--- src/rtl/mul_share_arbiter_if.sv ---
`default_nettype none
// ============================================================================
//  Module   : mul_share_arbiter_if
//  Brief    : Requester, response and multiplier-side signals of the shared
//             multiplier arbiter, grouped as one bundle.
//  Revision : 1.0  initial release
// ============================================================================
interface mul_share_arbiter_if;
   // requester 0
   logic        req0_valid;
   logic        req0_ready;
   logic [10:0] req0_gx;
   logic [10:0] req0_gy;
   logic [4:0]  req0_ex;
   logic [4:0]  req0_ey;
   // requester 1
   logic        req1_valid;
   logic        req1_ready;
   logic [10:0] req1_gx;
   logic [10:0] req1_gy;
   logic [4:0]  req1_ex;
   logic [4:0]  req1_ey;
   // multiplier side
   logic [10:0] mul_gx;
   logic [10:0] mul_gy;
   logic [4:0]  mul_ex;
   logic [4:0]  mul_ey;
   logic [21:0] mul_product;
   // responses
   logic        rsp0_valid;
   logic [21:0] rsp0_product;
   logic        rsp1_valid;
   logic [21:0] rsp1_product;
   logic        busy;

   // arbiter view
   modport slave (
      input  req0_valid, req0_gx, req0_gy, req0_ex, req0_ey,
      input  req1_valid, req1_gx, req1_gy, req1_ex, req1_ey,
      input  mul_product,
      output req0_ready, req1_ready,
      output mul_gx, mul_gy, mul_ex, mul_ey,
      output rsp0_valid, rsp0_product, rsp1_valid, rsp1_product, busy
   );

   // requester / multiplier environment view
   modport master (
      output req0_valid, req0_gx, req0_gy, req0_ex, req0_ey,
      output req1_valid, req1_gx, req1_gy, req1_ex, req1_ey,
      output mul_product,
      input  req0_ready, req1_ready,
      input  mul_gx, mul_gy, mul_ex, mul_ey,
      input  rsp0_valid, rsp0_product, rsp1_valid, rsp1_product, busy
   );
endinterface
`default_nettype wire

--- src/rtl/mul_share_arbiter.sv ---
`default_nettype none
// ============================================================================
//  Module   : mul_share_arbiter
//  Brief    : Round-robin sharing of one pipelined multiplier between two
//             requesters; a tag shift register routes each product back to
//             the requester that issued it.
//  Revision : 1.0  initial release
// ============================================================================
module mul_share_arbiter #(
   parameter int LAT = 3
) (
   input  wire logic             clk_in,
   input  wire logic             rst_in,
   mul_share_arbiter_if.slave    bus
);

   localparam int DEPTH = LAT + 1;

   logic             grant0;
   logic             grant1;
   logic             ptr_q,          ptr_d;
   logic [10:0]      mul_gx_q,       mul_gx_d;
   logic [10:0]      mul_gy_q,       mul_gy_d;
   logic [4:0]       mul_ex_q,       mul_ex_d;
   logic [4:0]       mul_ey_q,       mul_ey_d;
   logic [DEPTH-1:0] tag_vld_q,      tag_vld_d;
   logic [DEPTH-1:0] tag_own_q,      tag_own_d;
   logic             rsp0_valid_q,   rsp0_valid_d;
   logic             rsp1_valid_q,   rsp1_valid_d;
   logic [21:0]      rsp0_product_q, rsp0_product_d;
   logic [21:0]      rsp1_product_q, rsp1_product_d;

   // Round-robin grant: ptr_q=0 favours requester 0 when both are valid
   always_comb begin
      grant0 = bus.req0_valid & (~bus.req1_valid | ~ptr_q);
      grant1 = bus.req1_valid & (~bus.req0_valid |  ptr_q);
   end

   // Next state: pointer, operand registers, tag pipeline and response stage
   always_comb begin
      ptr_d          = ptr_q;
      mul_gx_d       = mul_gx_q;
      mul_gy_d       = mul_gy_q;
      mul_ex_d       = mul_ex_q;
      mul_ey_d       = mul_ey_q;
      rsp0_product_d = rsp0_product_q;
      rsp1_product_d = rsp1_product_q;

      // pointer only moves when there was actual contention
      if (bus.req0_valid && bus.req1_valid) begin
         ptr_d = ~ptr_q;
      end

      if (grant0) begin
         mul_gx_d = bus.req0_gx;
         mul_gy_d = bus.req0_gy;
         mul_ex_d = bus.req0_ex;
         mul_ey_d = bus.req0_ey;
      end else if (grant1) begin
         mul_gx_d = bus.req1_gx;
         mul_gy_d = bus.req1_gy;
         mul_ex_d = bus.req1_ex;
         mul_ey_d = bus.req1_ey;
      end

      // tags shift every cycle; an idle cycle pushes an invalid entry
      tag_vld_d = {tag_vld_q[DEPTH-2:0], grant0 | grant1};
      tag_own_d = {tag_own_q[DEPTH-2:0], grant1};

      // the last tag stage lines up with the product leaving the multiplier
      rsp0_valid_d = tag_vld_q[DEPTH-1] & ~tag_own_q[DEPTH-1];
      rsp1_valid_d = tag_vld_q[DEPTH-1] &  tag_own_q[DEPTH-1];
      if (rsp0_valid_d) begin
         rsp0_product_d = bus.mul_product;
      end
      if (rsp1_valid_d) begin
         rsp1_product_d = bus.mul_product;
      end
   end

   // State registers; reset drops every in-flight tag
   always_ff @(posedge clk_in or negedge rst_in) begin
      if (!rst_in) begin
         ptr_q          <= 1'b0;
         mul_gx_q       <= '0;
         mul_gy_q       <= '0;
         mul_ex_q       <= '0;
         mul_ey_q       <= '0;
         tag_vld_q      <= '0;
         tag_own_q      <= '0;
         rsp0_valid_q   <= 1'b0;
         rsp1_valid_q   <= 1'b0;
         rsp0_product_q <= '0;
         rsp1_product_q <= '0;
      end else begin
         ptr_q          <= ptr_d;
         mul_gx_q       <= mul_gx_d;
         mul_gy_q       <= mul_gy_d;
         mul_ex_q       <= mul_ex_d;
         mul_ey_q       <= mul_ey_d;
         tag_vld_q      <= tag_vld_d;
         tag_own_q      <= tag_own_d;
         rsp0_valid_q   <= rsp0_valid_d;
         rsp1_valid_q   <= rsp1_valid_d;
         rsp0_product_q <= rsp0_product_d;
         rsp1_product_q <= rsp1_product_d;
      end
   end

   assign bus.req0_ready   = grant0;
   assign bus.req1_ready   = grant1;
   assign bus.mul_gx       = mul_gx_q;
   assign bus.mul_gy       = mul_gy_q;
   assign bus.mul_ex       = mul_ex_q;
   assign bus.mul_ey       = mul_ey_q;
   assign bus.rsp0_valid   = rsp0_valid_q;
   assign bus.rsp1_valid   = rsp1_valid_q;
   assign bus.rsp0_product = rsp0_product_q;
   assign bus.rsp1_product = rsp1_product_q;
   assign bus.busy         = (|tag_vld_q) | rsp0_valid_q | rsp1_valid_q;

endmodule
`default_nettype wire

--- src/flat_wrapper.sv ---
// flat-port wrapper written by rule: the top's interface ports become plain ports
module mul_share_arbiter_flat 
#(
   parameter int LAT = 3
)
  (clk_in, rst_in, bus_req0_valid, bus_req0_gx, bus_req0_gy, bus_req0_ex, bus_req0_ey, bus_req1_valid, bus_req1_gx, bus_req1_gy, bus_req1_ex, bus_req1_ey, bus_mul_product, bus_req0_ready, bus_req1_ready, bus_mul_gx, bus_mul_gy, bus_mul_ex, bus_mul_ey, bus_rsp0_valid, bus_rsp0_product, bus_rsp1_valid, bus_rsp1_product, bus_busy);
  mul_share_arbiter_if bus_i ();
  input  wire logic clk_in;
  input  wire logic rst_in;
  input wire logic [$bits(bus_i.req0_valid)-1:0] bus_req0_valid;
  input wire logic [$bits(bus_i.req0_gx)-1:0] bus_req0_gx;
  input wire logic [$bits(bus_i.req0_gy)-1:0] bus_req0_gy;
  input wire logic [$bits(bus_i.req0_ex)-1:0] bus_req0_ex;
  input wire logic [$bits(bus_i.req0_ey)-1:0] bus_req0_ey;
  input wire logic [$bits(bus_i.req1_valid)-1:0] bus_req1_valid;
  input wire logic [$bits(bus_i.req1_gx)-1:0] bus_req1_gx;
  input wire logic [$bits(bus_i.req1_gy)-1:0] bus_req1_gy;
  input wire logic [$bits(bus_i.req1_ex)-1:0] bus_req1_ex;
  input wire logic [$bits(bus_i.req1_ey)-1:0] bus_req1_ey;
  input wire logic [$bits(bus_i.mul_product)-1:0] bus_mul_product;
  output wire logic [$bits(bus_i.req0_ready)-1:0] bus_req0_ready;
  output wire logic [$bits(bus_i.req1_ready)-1:0] bus_req1_ready;
  output wire logic [$bits(bus_i.mul_gx)-1:0] bus_mul_gx;
  output wire logic [$bits(bus_i.mul_gy)-1:0] bus_mul_gy;
  output wire logic [$bits(bus_i.mul_ex)-1:0] bus_mul_ex;
  output wire logic [$bits(bus_i.mul_ey)-1:0] bus_mul_ey;
  output wire logic [$bits(bus_i.rsp0_valid)-1:0] bus_rsp0_valid;
  output wire logic [$bits(bus_i.rsp0_product)-1:0] bus_rsp0_product;
  output wire logic [$bits(bus_i.rsp1_valid)-1:0] bus_rsp1_valid;
  output wire logic [$bits(bus_i.rsp1_product)-1:0] bus_rsp1_product;
  output wire logic [$bits(bus_i.busy)-1:0] bus_busy;
  assign bus_i.req0_valid = bus_req0_valid;
  assign bus_i.req0_gx = bus_req0_gx;
  assign bus_i.req0_gy = bus_req0_gy;
  assign bus_i.req0_ex = bus_req0_ex;
  assign bus_i.req0_ey = bus_req0_ey;
  assign bus_i.req1_valid = bus_req1_valid;
  assign bus_i.req1_gx = bus_req1_gx;
  assign bus_i.req1_gy = bus_req1_gy;
  assign bus_i.req1_ex = bus_req1_ex;
  assign bus_i.req1_ey = bus_req1_ey;
  assign bus_i.mul_product = bus_mul_product;
  assign bus_req0_ready = bus_i.req0_ready;
  assign bus_req1_ready = bus_i.req1_ready;
  assign bus_mul_gx = bus_i.mul_gx;
  assign bus_mul_gy = bus_i.mul_gy;
  assign bus_mul_ex = bus_i.mul_ex;
  assign bus_mul_ey = bus_i.mul_ey;
  assign bus_rsp0_valid = bus_i.rsp0_valid;
  assign bus_rsp0_product = bus_i.rsp0_product;
  assign bus_rsp1_valid = bus_i.rsp1_valid;
  assign bus_rsp1_product = bus_i.rsp1_product;
  assign bus_busy = bus_i.busy;
  mul_share_arbiter #(.LAT(LAT)) u_core (.clk_in(clk_in), .rst_in(rst_in), .bus(bus_i));
endmodule
--- config.mk ---
export PLATFORM = ihp-sg13g2
export DESIGN_NAME = mul_share_arbiter_flat
export DESIGN_NICKNAME = d
export VERILOG_FILES = /design/src/rtl/mul_share_arbiter_if.sv /design/src/rtl/mul_share_arbiter.sv /design/src/flat_wrapper.sv
export SDC_FILE = /design/constraint.sdc
export NUM_CORES = 1
export LEC_CHECK = 0
export BUFFER_PORTS_ARGS = -buffer_cell sg13g2_buf_4
export CAP_MARGIN = 30
export CORE_MARGIN = 20
export CORE_UTILIZATION = 25
export CTS_BUF_LIST = sg13g2_buf_16
export CTS_CLUSTER_DIAMETER = 30
export DETAILED_ROUTE_END_ITERATION = 8
export PLACE_DENSITY = 0.56
export SLEW_MARGIN = 5
export SYNTH_ARGS = -nofsm -noshare
export SYNTH_HDL_FRONTEND = slang
export SYNTH_SLANG_ARGS = --single-unit
--- constraint.sdc ---
create_clock -name clk_in -period 2.1 [get_ports clk_in]
set_input_delay 0.315 -clock clk_in [delete_from_list [all_inputs] [get_ports clk_in]]
set_output_delay 0.315 -clock clk_in [all_outputs]
set_load 0.05 [all_outputs]
==> results of run 1 <==
## power breakdown
part           internal [mW]  switching [mW]
Sequential              2.77           0.169
Combinational          0.736            1.11
Clock                   1.18           0.528
## worst reg2reg max path: cells and delay by family, from the launching register on
kind	cells	stage delay, ps
flip-flops	1	210
buffers and inverters	2	490
AO/OA/AOI/OAI	1	80
AND/OR/NAND/NOR	2	260
## cell usage after synthesis
| cell type | count |
|---|---|
| a21oi_1 | 1 |
| a22oi_1 | 32 |
| buf_1 | 7 |
| buf_16 | 3 |
| buf_2 | 11 |
| buf_4 | 1 |
| buf_8 | 5 |
| dfrbpq_1 | 87 |
| inv_1 | 2 |
| inv_2 | 1 |
| mux2_1 | 44 |
| nand2_1 | 6 |
| nand2_2 | 30 |
| nand2b_1 | 33 |
| nor2_1 | 2 |
| nor2b_2 | 2 |
| nor4_1 | 1 |
| o21ai_1 | 64 |
| xnor2_1 | 1 |
## layer usage
layer	vias up	wire [microns]	global-route usage
Metal1	1686	-	-
Metal2	1456	8665	0.1254
Metal3	35	9656	0.1055
Metal4	0	176	0
Metal5	-	0	0
## cells by family after synthesis
logic type / count (synthesis)
AO/OA/AOI/OAI: 97
flip-flops: 87
AND/OR/NAND/NOR: 74
multiplexers: 44
buffers and inverters: 30
XOR/XNOR: 1
## area by class of cell
cell class / instances / area share
Timing Repair Buffer: 222 / 0.2731
Multi-Input combinational cell: 216 / 0.2372
Clock buffer: 17 / 0.07403
Inverter: 3 / 0.001742
Sequential cell: 87 / 0.4092
Clock inverter: 9 / 0.004703
## registers in the layout (all words and copies together), names as in the netlist
register                 count
u_core.bus.mul_ex            5
u_core.bus.mul_ey            5
u_core.bus.mul_gx           11
u_core.bus.mul_gy           11
u_core.bus.rsp0_product     22
u_core.bus.rsp0_valid        1
u_core.bus.rsp1_product     22
u_core.bus.rsp1_valid        1
u_core.ptr_q                 1
u_core.tag_own_q             4
u_core.tag_vld_q             4
## path summary, 6_finish.rpt
| kind | depth (start not counted) | startpoint | end | slack, ps |
|---|---|---|---|---|
| worst max-delay path | 5 | bus_req0_valid | bus_req0_ready | 890 |
| worst min-delay path | 0 | u_core.tag_own_q[2]$_DFF_PN0_ | u_core.tag_own_q[3]$_DFF_PN0_ | 190 |
| worst min register to register | 0 | u_core.tag_own_q[2]$_DFF_PN0_ | u_core.tag_own_q[3]$_DFF_PN0_ | 190 |
| max in group asynchronous | 3 | rst_in | u_core.bus.rsp1_product[16]$_DFFE_PN0P_ | 1220 |
| min in group asynchronous | 1 | rst_in | u_core.bus.mul_gx[4]$_DFFE_PN0P_ | 320 |
| worst max register to register | 5 | u_core.ptr_q$_DFFE_PN0P_ | u_core.bus.mul_gy[3]$_DFFE_PN0P_ | 930 |
==> results.md, run 1 <==
* CTS tree: done
* Crit-path max FO at 7
* # resized after CTS at 0
* Clock Latency Late Sink at 220 ps
* Initial core utilization at 0.2552
* Synth top area share at 0.5945
* Post-DP HPWL at 15.38 mm
* Gate count of the mapped netlist at 333
* CP Capture Type: output port
* Largest family of logic cells by synthesized area: compound AO/OA/AOI/OAI gates
* WS Path Type: in -> out
* CP required at 1780 ps
* Least-Margin Pin Slew at 263.6 ps
* Multi-input logic area at 2471 sq um
* Setup ws final at 891.1 ps
* Synth cell types at 19
* Root Buffer: buf_16
* ANT nets after route at 0
* # hold bufs at CTS at 0
* Crit share post-route at 0.5757
* DR vias/cell at 5.735
* Vias at 3177
* Antenna Cells at 0
* Vias in the first global route at 3582
* Area contributors post-synth: dfrbpq_1 (59%), mux2_1 (11%), o21ai_1 (8.1%)
* Post-route minimum period at 1209 ps
* Layout area overhead at 45.27%
* Most area-hungry cell type in the Yosys netlist: dfrbpq_1
* Io pins at 171
* Startpoint Class: input port
* Crit path max-delay cell type: buf_1
* Share of cells above drive strength 1 at 0.3971
* Status: finished, violations left
* Skew final at 8.568 ps
* Post-synthesis net count at 423
* Seq cells post-synth at 87
* Commonest non-fill, non-tap cell in the layout: buf_4
* Compound-Gate Fraction of Synth Area at 0.1307
* Crit-path leading delay family: buffers and inverters
* Total track usage at 0.05734
* P per Cell Area at 623.7 nW/um^2
* Num CTS Buffers at 17
* Yosys warns at 1
* Fin Setup TNS at 0 ps
* Largest net degree at the start of global routing at 17
* Total buffers and inverters traversed by the critical path at 4
* Row count at 44
* Core area at 28100 sq um
* RSZ-0062 raised after global routing: no
* Global-route wire length before repair at 27.52 mm
* Postcts setup bufs at 0
* Setup violators final at 0
* Die area at 43830 sq um
* Mux share of post-synthesis cell area at 0.1114
* XOR/XNOR share of the synthesized area at 0.002025
* DRC at 0
* CTS clk-pin slew, worst paths at 20 ps
* Total power at 6.497 mW
* Type of the worst min-delay path: reg -> reg
* Tap Cells at 0
* Most frequent CP cell: buf_4
* CP cell instances: buf_4 -> buf_1 -> inv_1 -> a21oi_1 -> buf_4
* Placed cell area at 9596 sq um
* Worst VDD drop at 7.975 mV
* Mean area per synthesized cell at 21.53 sq um
* Total Wirelength at 18.50 mm
* Non-filler cells in the finished layout at 554
* GR Overflow Total at 0
* Nets at 637
* Clock Path Buffers at 2
* Static leakage at 1203 nW
* Number of max-cap violations at 0
* Htree depth at 4
* Seq/Total Area, Yosys at 0.5945
* DR iter-0 viols at 156
* Filler cell count at 1714
* Antenna violations before repair at 0
* Pre-CTS WS at 710.1 ps
* Most frequent cells in the layout: buf_4 (170), dfrbpq_1 (87), o21ai_1 (64)
* Worst EP arrival at 890 ps
* Chip height at 209.4 microns
* CTS Sinks at 87
* Fin. Hold Viols at 0
* Post-layout util at 0.3707
* Relative slew slack at 0.8949
* Largest stage delay, worst path at 150 ps
* Port bufs at 170
* Drt pass-1 iters at 4
* Simple-gate share of the synthesized area at 0.1005
* Reg area at 4262 sq um
* Cells after DPL at 528
* Failing checks: max-fanout violations
* RePlAce Congestion at 0.6011
* Post-route cell area at 10420 sq um
* F_max at 0.8272 GHz
* Max-fanout violation count at 1
* Die width at 209.4 microns
* Post-Synthesis Cell Area at 7171 sq um
* Final Max Slew Viols at 0
* Fin Hold WS at 190.9 ps
* Average wire per standard cell at 33.39 microns
Power figures use the tool's default switching activity.
==> run 2: changes to the inputs <==
==> constraint.sdc (replaced) <==
create_clock -name clk_in -period 1.2 [get_ports clk_in]
set_input_delay 0.18 -clock clk_in [delete_from_list [all_inputs] [get_ports clk_in]]
set_output_delay 0.18 -clock clk_in [all_outputs]
set_load 0.05 [all_outputs]
==> results.md, run 2 (synthesized netlist as in run 1, its figures left out) <==
* Die width at 209.4 microns
* Post-route minimum period at 1078 ps
* # resized after CTS at 0
* DR iter-0 viols at 95
* DR vias/cell at 5.815
* CP Capture Type: output port
* Least-Margin Pin Slew at 234.5 ps
* Tap Cells at 0
* RePlAce Congestion at 0.5911
* R2R depth at 3
* CP required at 1020 ps
* Average wire per standard cell at 32.80 microns
* Vias at 3274
* RSZ-0062 raised after global routing: no
* R2r endpoint: u_core.bus.rsp0_product[21]$_DFFE_PN0P_
* CTS tree: done
* WS Path Type: reg -> out
* Die area at 43830 sq um
* CTS Sinks at 87
* Final Max Slew Viols at 0
* Antenna violations before repair at 0
* Crit-path max FO at 8
* Row count at 44
* Fin. Hold Viols at 0
* Drt pass-1 iters at 4
* Filler cell count at 1759
* P per Cell Area at 1081 nW/um^2
* Worst R2R Setup Slack at 270 ps
* Max-fanout violation count at 1
* Skew final at 16.21 ps
* Post-route cell area at 10560 sq um
* Hold path endpoint: u_core.bus.mul_gy[6]$_DFFE_PN0P_
* Io pins at 171
* Pre-CTS WS at 184.5 ps
* Number of max-cap violations at 0
* Worst VDD drop at 8.596 mV
* Static leakage at 1187 nW
* Placed cell area at 9742 sq um
* CTS clk-pin slew, worst paths at 20 ps
* Core area at 28100 sq um
* Share of cells above drive strength 1 at 0.4245
* Type of the worst min-delay path: in -> reg
* Global-route wire length before repair at 27.63 mm
* Vias in the first global route at 3697
* Relative slew slack at 0.9065
* Largest net degree at the start of global routing at 17
* Reg2reg start: u_core.tag_vld_q[3]$_DFF_PN0_
* Nets at 646
* Total Wirelength at 18.47 mm
* DRC at 0
* Initial core utilization at 0.2552
* Failing checks: max-fanout violations
* Clock Latency Late Sink at 220 ps
* Chip height at 209.4 microns
* Root Buffer: buf_16
* Antenna Cells at 0
* Most frequent cells in the layout: buf_4 (173), dfrbpq_1 (87), o21ai_1 (64)
* ANT nets after route at 0
* Hold Path Stages at 3
* HP Start: bus_req0_gy[6]
* Status: finished, violations left
* Layout area overhead at 47.29%
* Startpoint Class: flop
* Reg area at 4262 sq um
* Postcts setup bufs at 0
* Setup violators final at 0
* Commonest non-fill, non-tap cell in the layout: buf_4
* Num CTS Buffers at 17
* Fin Setup TNS at 0 ps
* Setup ws final at 121.9 ps
* Multi-input logic area at 2471 sq um
* GR Overflow Total at 0
* F_max at 0.9276 GHz
* Htree depth at 4
* Crit share post-route at 0.8984
* Worst EP arrival at 900 ps
* Clock Path Buffers at 2
* # hold bufs at CTS at 0
* Total track usage at 0.05688
* Post-DP HPWL at 15.41 mm
* Port bufs at 170
run 2: cell type report:
cell class              instances  area share
clock buffers                  17     0.07301
multi-input cells             216      0.2340
inverters                       3    0.001718
clock inverters                 9    0.004638
flip-flops and latches         87      0.4035
repair buffers                231      0.2831
run 2: per-layer routing:
layer	GRT usage	wire [microns]	vias up
Metal1	-	-	1704
Metal2	0.1189	8380	1541
Metal3	0.1089	10010	29
Metal4	0	78	0
Metal5	0	0	-
run 2: power breakdown:
part	internal (mW)	total (mW)	switching, mW
logic	1.33	3.29	1.95
registers	4.85	5.15	0.298
clock network	2.06	2.99	0.926
run 2: worst max path at each step:
stage,startpoint,to,slack (ps),cells past startpoint
2_1_floorplan,bus_req0_valid,u_core.tag_own_q[0]$_DFF_PN0_,120,5
3_5_place_dp,bus_req0_valid,u_core.bus.mul_gy[3]$_DFFE_PN0P_,180,6
3_3_place_gp,bus_req0_valid,u_core.bus.mul_gy[1]$_DFFE_PN0P_,240,6
4_1_cts,u_core.ptr_q$_DFFE_PN0P_,bus_req1_ready,80,4
6_report,u_core.ptr_q$_DFFE_PN0P_,bus_req1_ready,120,4
5_1_grt,u_core.ptr_q$_DFFE_PN0P_,bus_req1_ready,60,4
run 2: per-stage QoR:
step	total power, mW	utilization	std cells	hold WS [ps]
global route	11.85	0.3758	563	90.26
CTS	11.54	0.3758	563	112.2
finish	11.42	0.3758	563	136.8
global placement	8.476	0.3467	537	186.7
detailed placement	8.497	0.3467	537	187.0
floorplan	7.168	-	333	183.6
run 2: worst max-delay path, cell delays in order (launching register included):
cell and delay (ps):
dfrbpq_1 220, nor2b_2 60, buf_2 130, nor2_1 110, buf_4 160
==> run 3: changes to the inputs <==
--- a/config.mk
+++ b/config.mk
@@ -5,6 +5,7 @@
 export SDC_FILE = /design/constraint.sdc
 export NUM_CORES = 1
 export LEC_CHECK = 0
+export ABC_AREA = 1
 export BUFFER_PORTS_ARGS = -buffer_cell sg13g2_buf_4
 export CAP_MARGIN = 30
 export CORE_MARGIN = 20
==> results.md, run 3 <==
* Vias in the first global route at 3761
* Type of the worst min-delay path: in -> reg
* CP cell instances: nand2_1 -> nand2_2 -> buf_1 -> inv_1 -> buf_4
* Largest stage delay, worst path at 180 ps
* Post-route minimum period at 1034 ps
* Gate count of the mapped netlist at 431
* Io pins at 171
* Root Buffer: buf_16
* Yosys warns at 1
* Tap Cells at 0
* Mean area per synthesized cell at 17.07 sq um
* Nets at 741
* # hold bufs at CTS at 0
* Synth cell types at 15
* Share of cells above drive strength 1 at 0.4529
* Setup violators final at 0
* Port bufs at 170
* Max-fanout violation count at 1
* Crit share post-route at 0.8615
* Row count at 44
* Clock Path Buffers at 2
* Top FF cell, synth: dfrbpq_1
* Clock Latency Late Sink at 220 ps
* Startpoint Class: flop
* P per Cell Area at 863.1 nW/um^2
* Global-route wire length before repair at 27.72 mm
* Chip height at 211.6 microns
* Post-layout util at 0.3807
* Fin Hold WS at 149.9 ps
* Reg area at 4262 sq um
* Most area-hungry cell type in the Yosys netlist: dfrbpq_1
* RSZ-0062 raised after global routing: no
* Total Wirelength at 18.44 mm
* Drt pass-1 iters at 4
* Post-Synthesis Cell Area at 7357 sq um
* Seq cells post-synth at 87
* Failing checks: max-fanout violations
* Worst VDD drop at 30.70 mV
* Area contributors post-synth: dfrbpq_1 (58%), nand2_2 (14%), nand2_1 (12%)
* Postcts setup bufs at 0
* Seq/Total Area, Yosys at 0.5793
* Total track usage at 0.05597
* Number of max-cap violations at 0
* Die area at 44750 sq um
* Synth top area share at 0.5793
* Commonest non-fill, non-tap cell in the layout: buf_4
* Die width at 211.6 microns
* Critical Path Source: u_core.ptr_q$_DFFE_PN0P_
* Metal3 WL post-DR at 9.136 mm
* CP Capture Type: output port
* CTS clk-pin slew, worst paths at 20 ps
* Fin. Hold Viols at 0
* Synth top cells by count: nand2_1 (118), nand2_2 (92), dfrbpq_1 (87)
* Count leader, synth: nand2_1
* Worst EP arrival at 850 ps
* RePlAce Congestion at 0.5837
* Most frequent cells in the layout: buf_4 (174), nand2_1 (118), nand2_2 (92)
* Initial core utilization at 0.2581
* Layout area overhead at 47.47%
* Antenna violations before repair at 0
* Largest net degree at the start of global routing at 17
* CTS Sinks at 87
* WS Path Type: reg -> out
* ANT nets after route at 0
* CTS tree: done
* F_max at 0.9673 GHz
* Antenna Cells at 0
* DR iter-0 viols at 115
* Vias at 3376
* Crit path max-delay cell type: dfrbpq_1
* Status: finished, violations left
* WL Metal2 at 9.182 mm
* DRC at 0
* HP Start: bus_mul_product[10]
* # resized after CTS at 0
* Post-synthesis net count at 521
* Least-Margin Pin Slew at 254.9 ps
* Filler cell count at 1795
* Relative slew slack at 0.8984
* Fin Setup TNS at 0 ps
* Post-DP HPWL at 15.29 mm
* Htree depth at 4
* Static leakage at 1198 nW
* Num CTS Buffers at 17
* CP required at 1020 ps
* GR Overflow Total at 0
* Metal4 Routed Length at 118 microns
* Multi-input logic area at 2615 sq um
* Crit-path max FO at 5
* Skew final at 11.45 ps
* Average wire per standard cell at 28.02 microns
* Final Max Slew Viols at 0
* Core area at 28500 sq um
* DR vias/cell at 5.131
* Reg2reg start: u_core.ptr_q$_DFFE_PN0P_
==> run 3: worst paths after layout <==
path / end / slack (ps) / cells past startpoint
max: bus_req0_ready / 170 / 5
min: u_core.bus.rsp1_product[10]$_DFFE_PN0P_ / 150 / 3
max reg2reg: u_core.bus.mul_ex[0]$_DFFE_PN0P_ / 290 / 7
min reg2reg: u_core.tag_own_q[3]$_DFF_PN0_ / 190 / 0
max in group asynchronous: u_core.bus.rsp0_product[16]$_DFFE_PN0P_ / 600 / 3
min in group asynchronous: u_core.bus.rsp0_product[18]$_DFFE_PN0P_ / 300 / 2
==> run 3: final cells by class <==
class | instances | area share
flip-flops and latches | 87 | 0.3928
repair buffers | 224 | 0.2766
multi-input cells | 293 | 0.2410
clock buffers | 17 | 0.07107
inverters | 28 | 0.01405
clock inverters | 9 | 0.004515
==> run 3: cell families (layout without fill, tap and decap cells) <==
group	Yosys count	count (layout)	synth area share
buffers and inverters	51	278	0.06535
and+or+nand+nor	247	247	0.2984
DFF	87	87	0.5793
AOI/OAI and AO/OA	46	46	0.05696
==> run 3: layer usage <==
layer	GRT usage	up-vias	part of all wire
Metal3	0.09948	25	0.50
Metal4	0	0	0.0064
Metal5	0	-	0
Metal2	0.1271	1516	0.50
Metal1	-	1835	-
==> run 3: through the flow <==
| stage | power (mW) | setup WS [ps] | cells | cell area, sq um |
|---|---|---|---|---|
| finish | 9.365 | 166.2 | 658 | 10850 |
| detailed placement | 6.420 | 186.1 | 632 | 10030 |
| global placement | 6.401 | 217.5 | 632 | 10030 |
| CTS | 9.460 | 117.1 | 658 | 10850 |
| floorplan | 5.557 | 216.7 | 431 | 7357 |
| global route | 9.705 | 67.18 | 658 | 10850 |
==> run 3: report_power, final <==
| part | total (mW) | switching [mW] | internal (mW) |
|---|---|---|---|
| combinational | 1.84 | 1.12 | 0.723 |
| clock | 2.99 | 0.930 | 2.06 |
| sequential | 4.53 | 0.164 | 4.36 |
| total | 9.36 | 2.21 | 7.15 |
==> run 3: worst max-delay path, delay by kind of cell, from the launching register on <==
family | cells | cell delay (ps)
DFF | 1 | 180
buffers and inverters | 3 | 310
and+or+nand+nor | 2 | 150
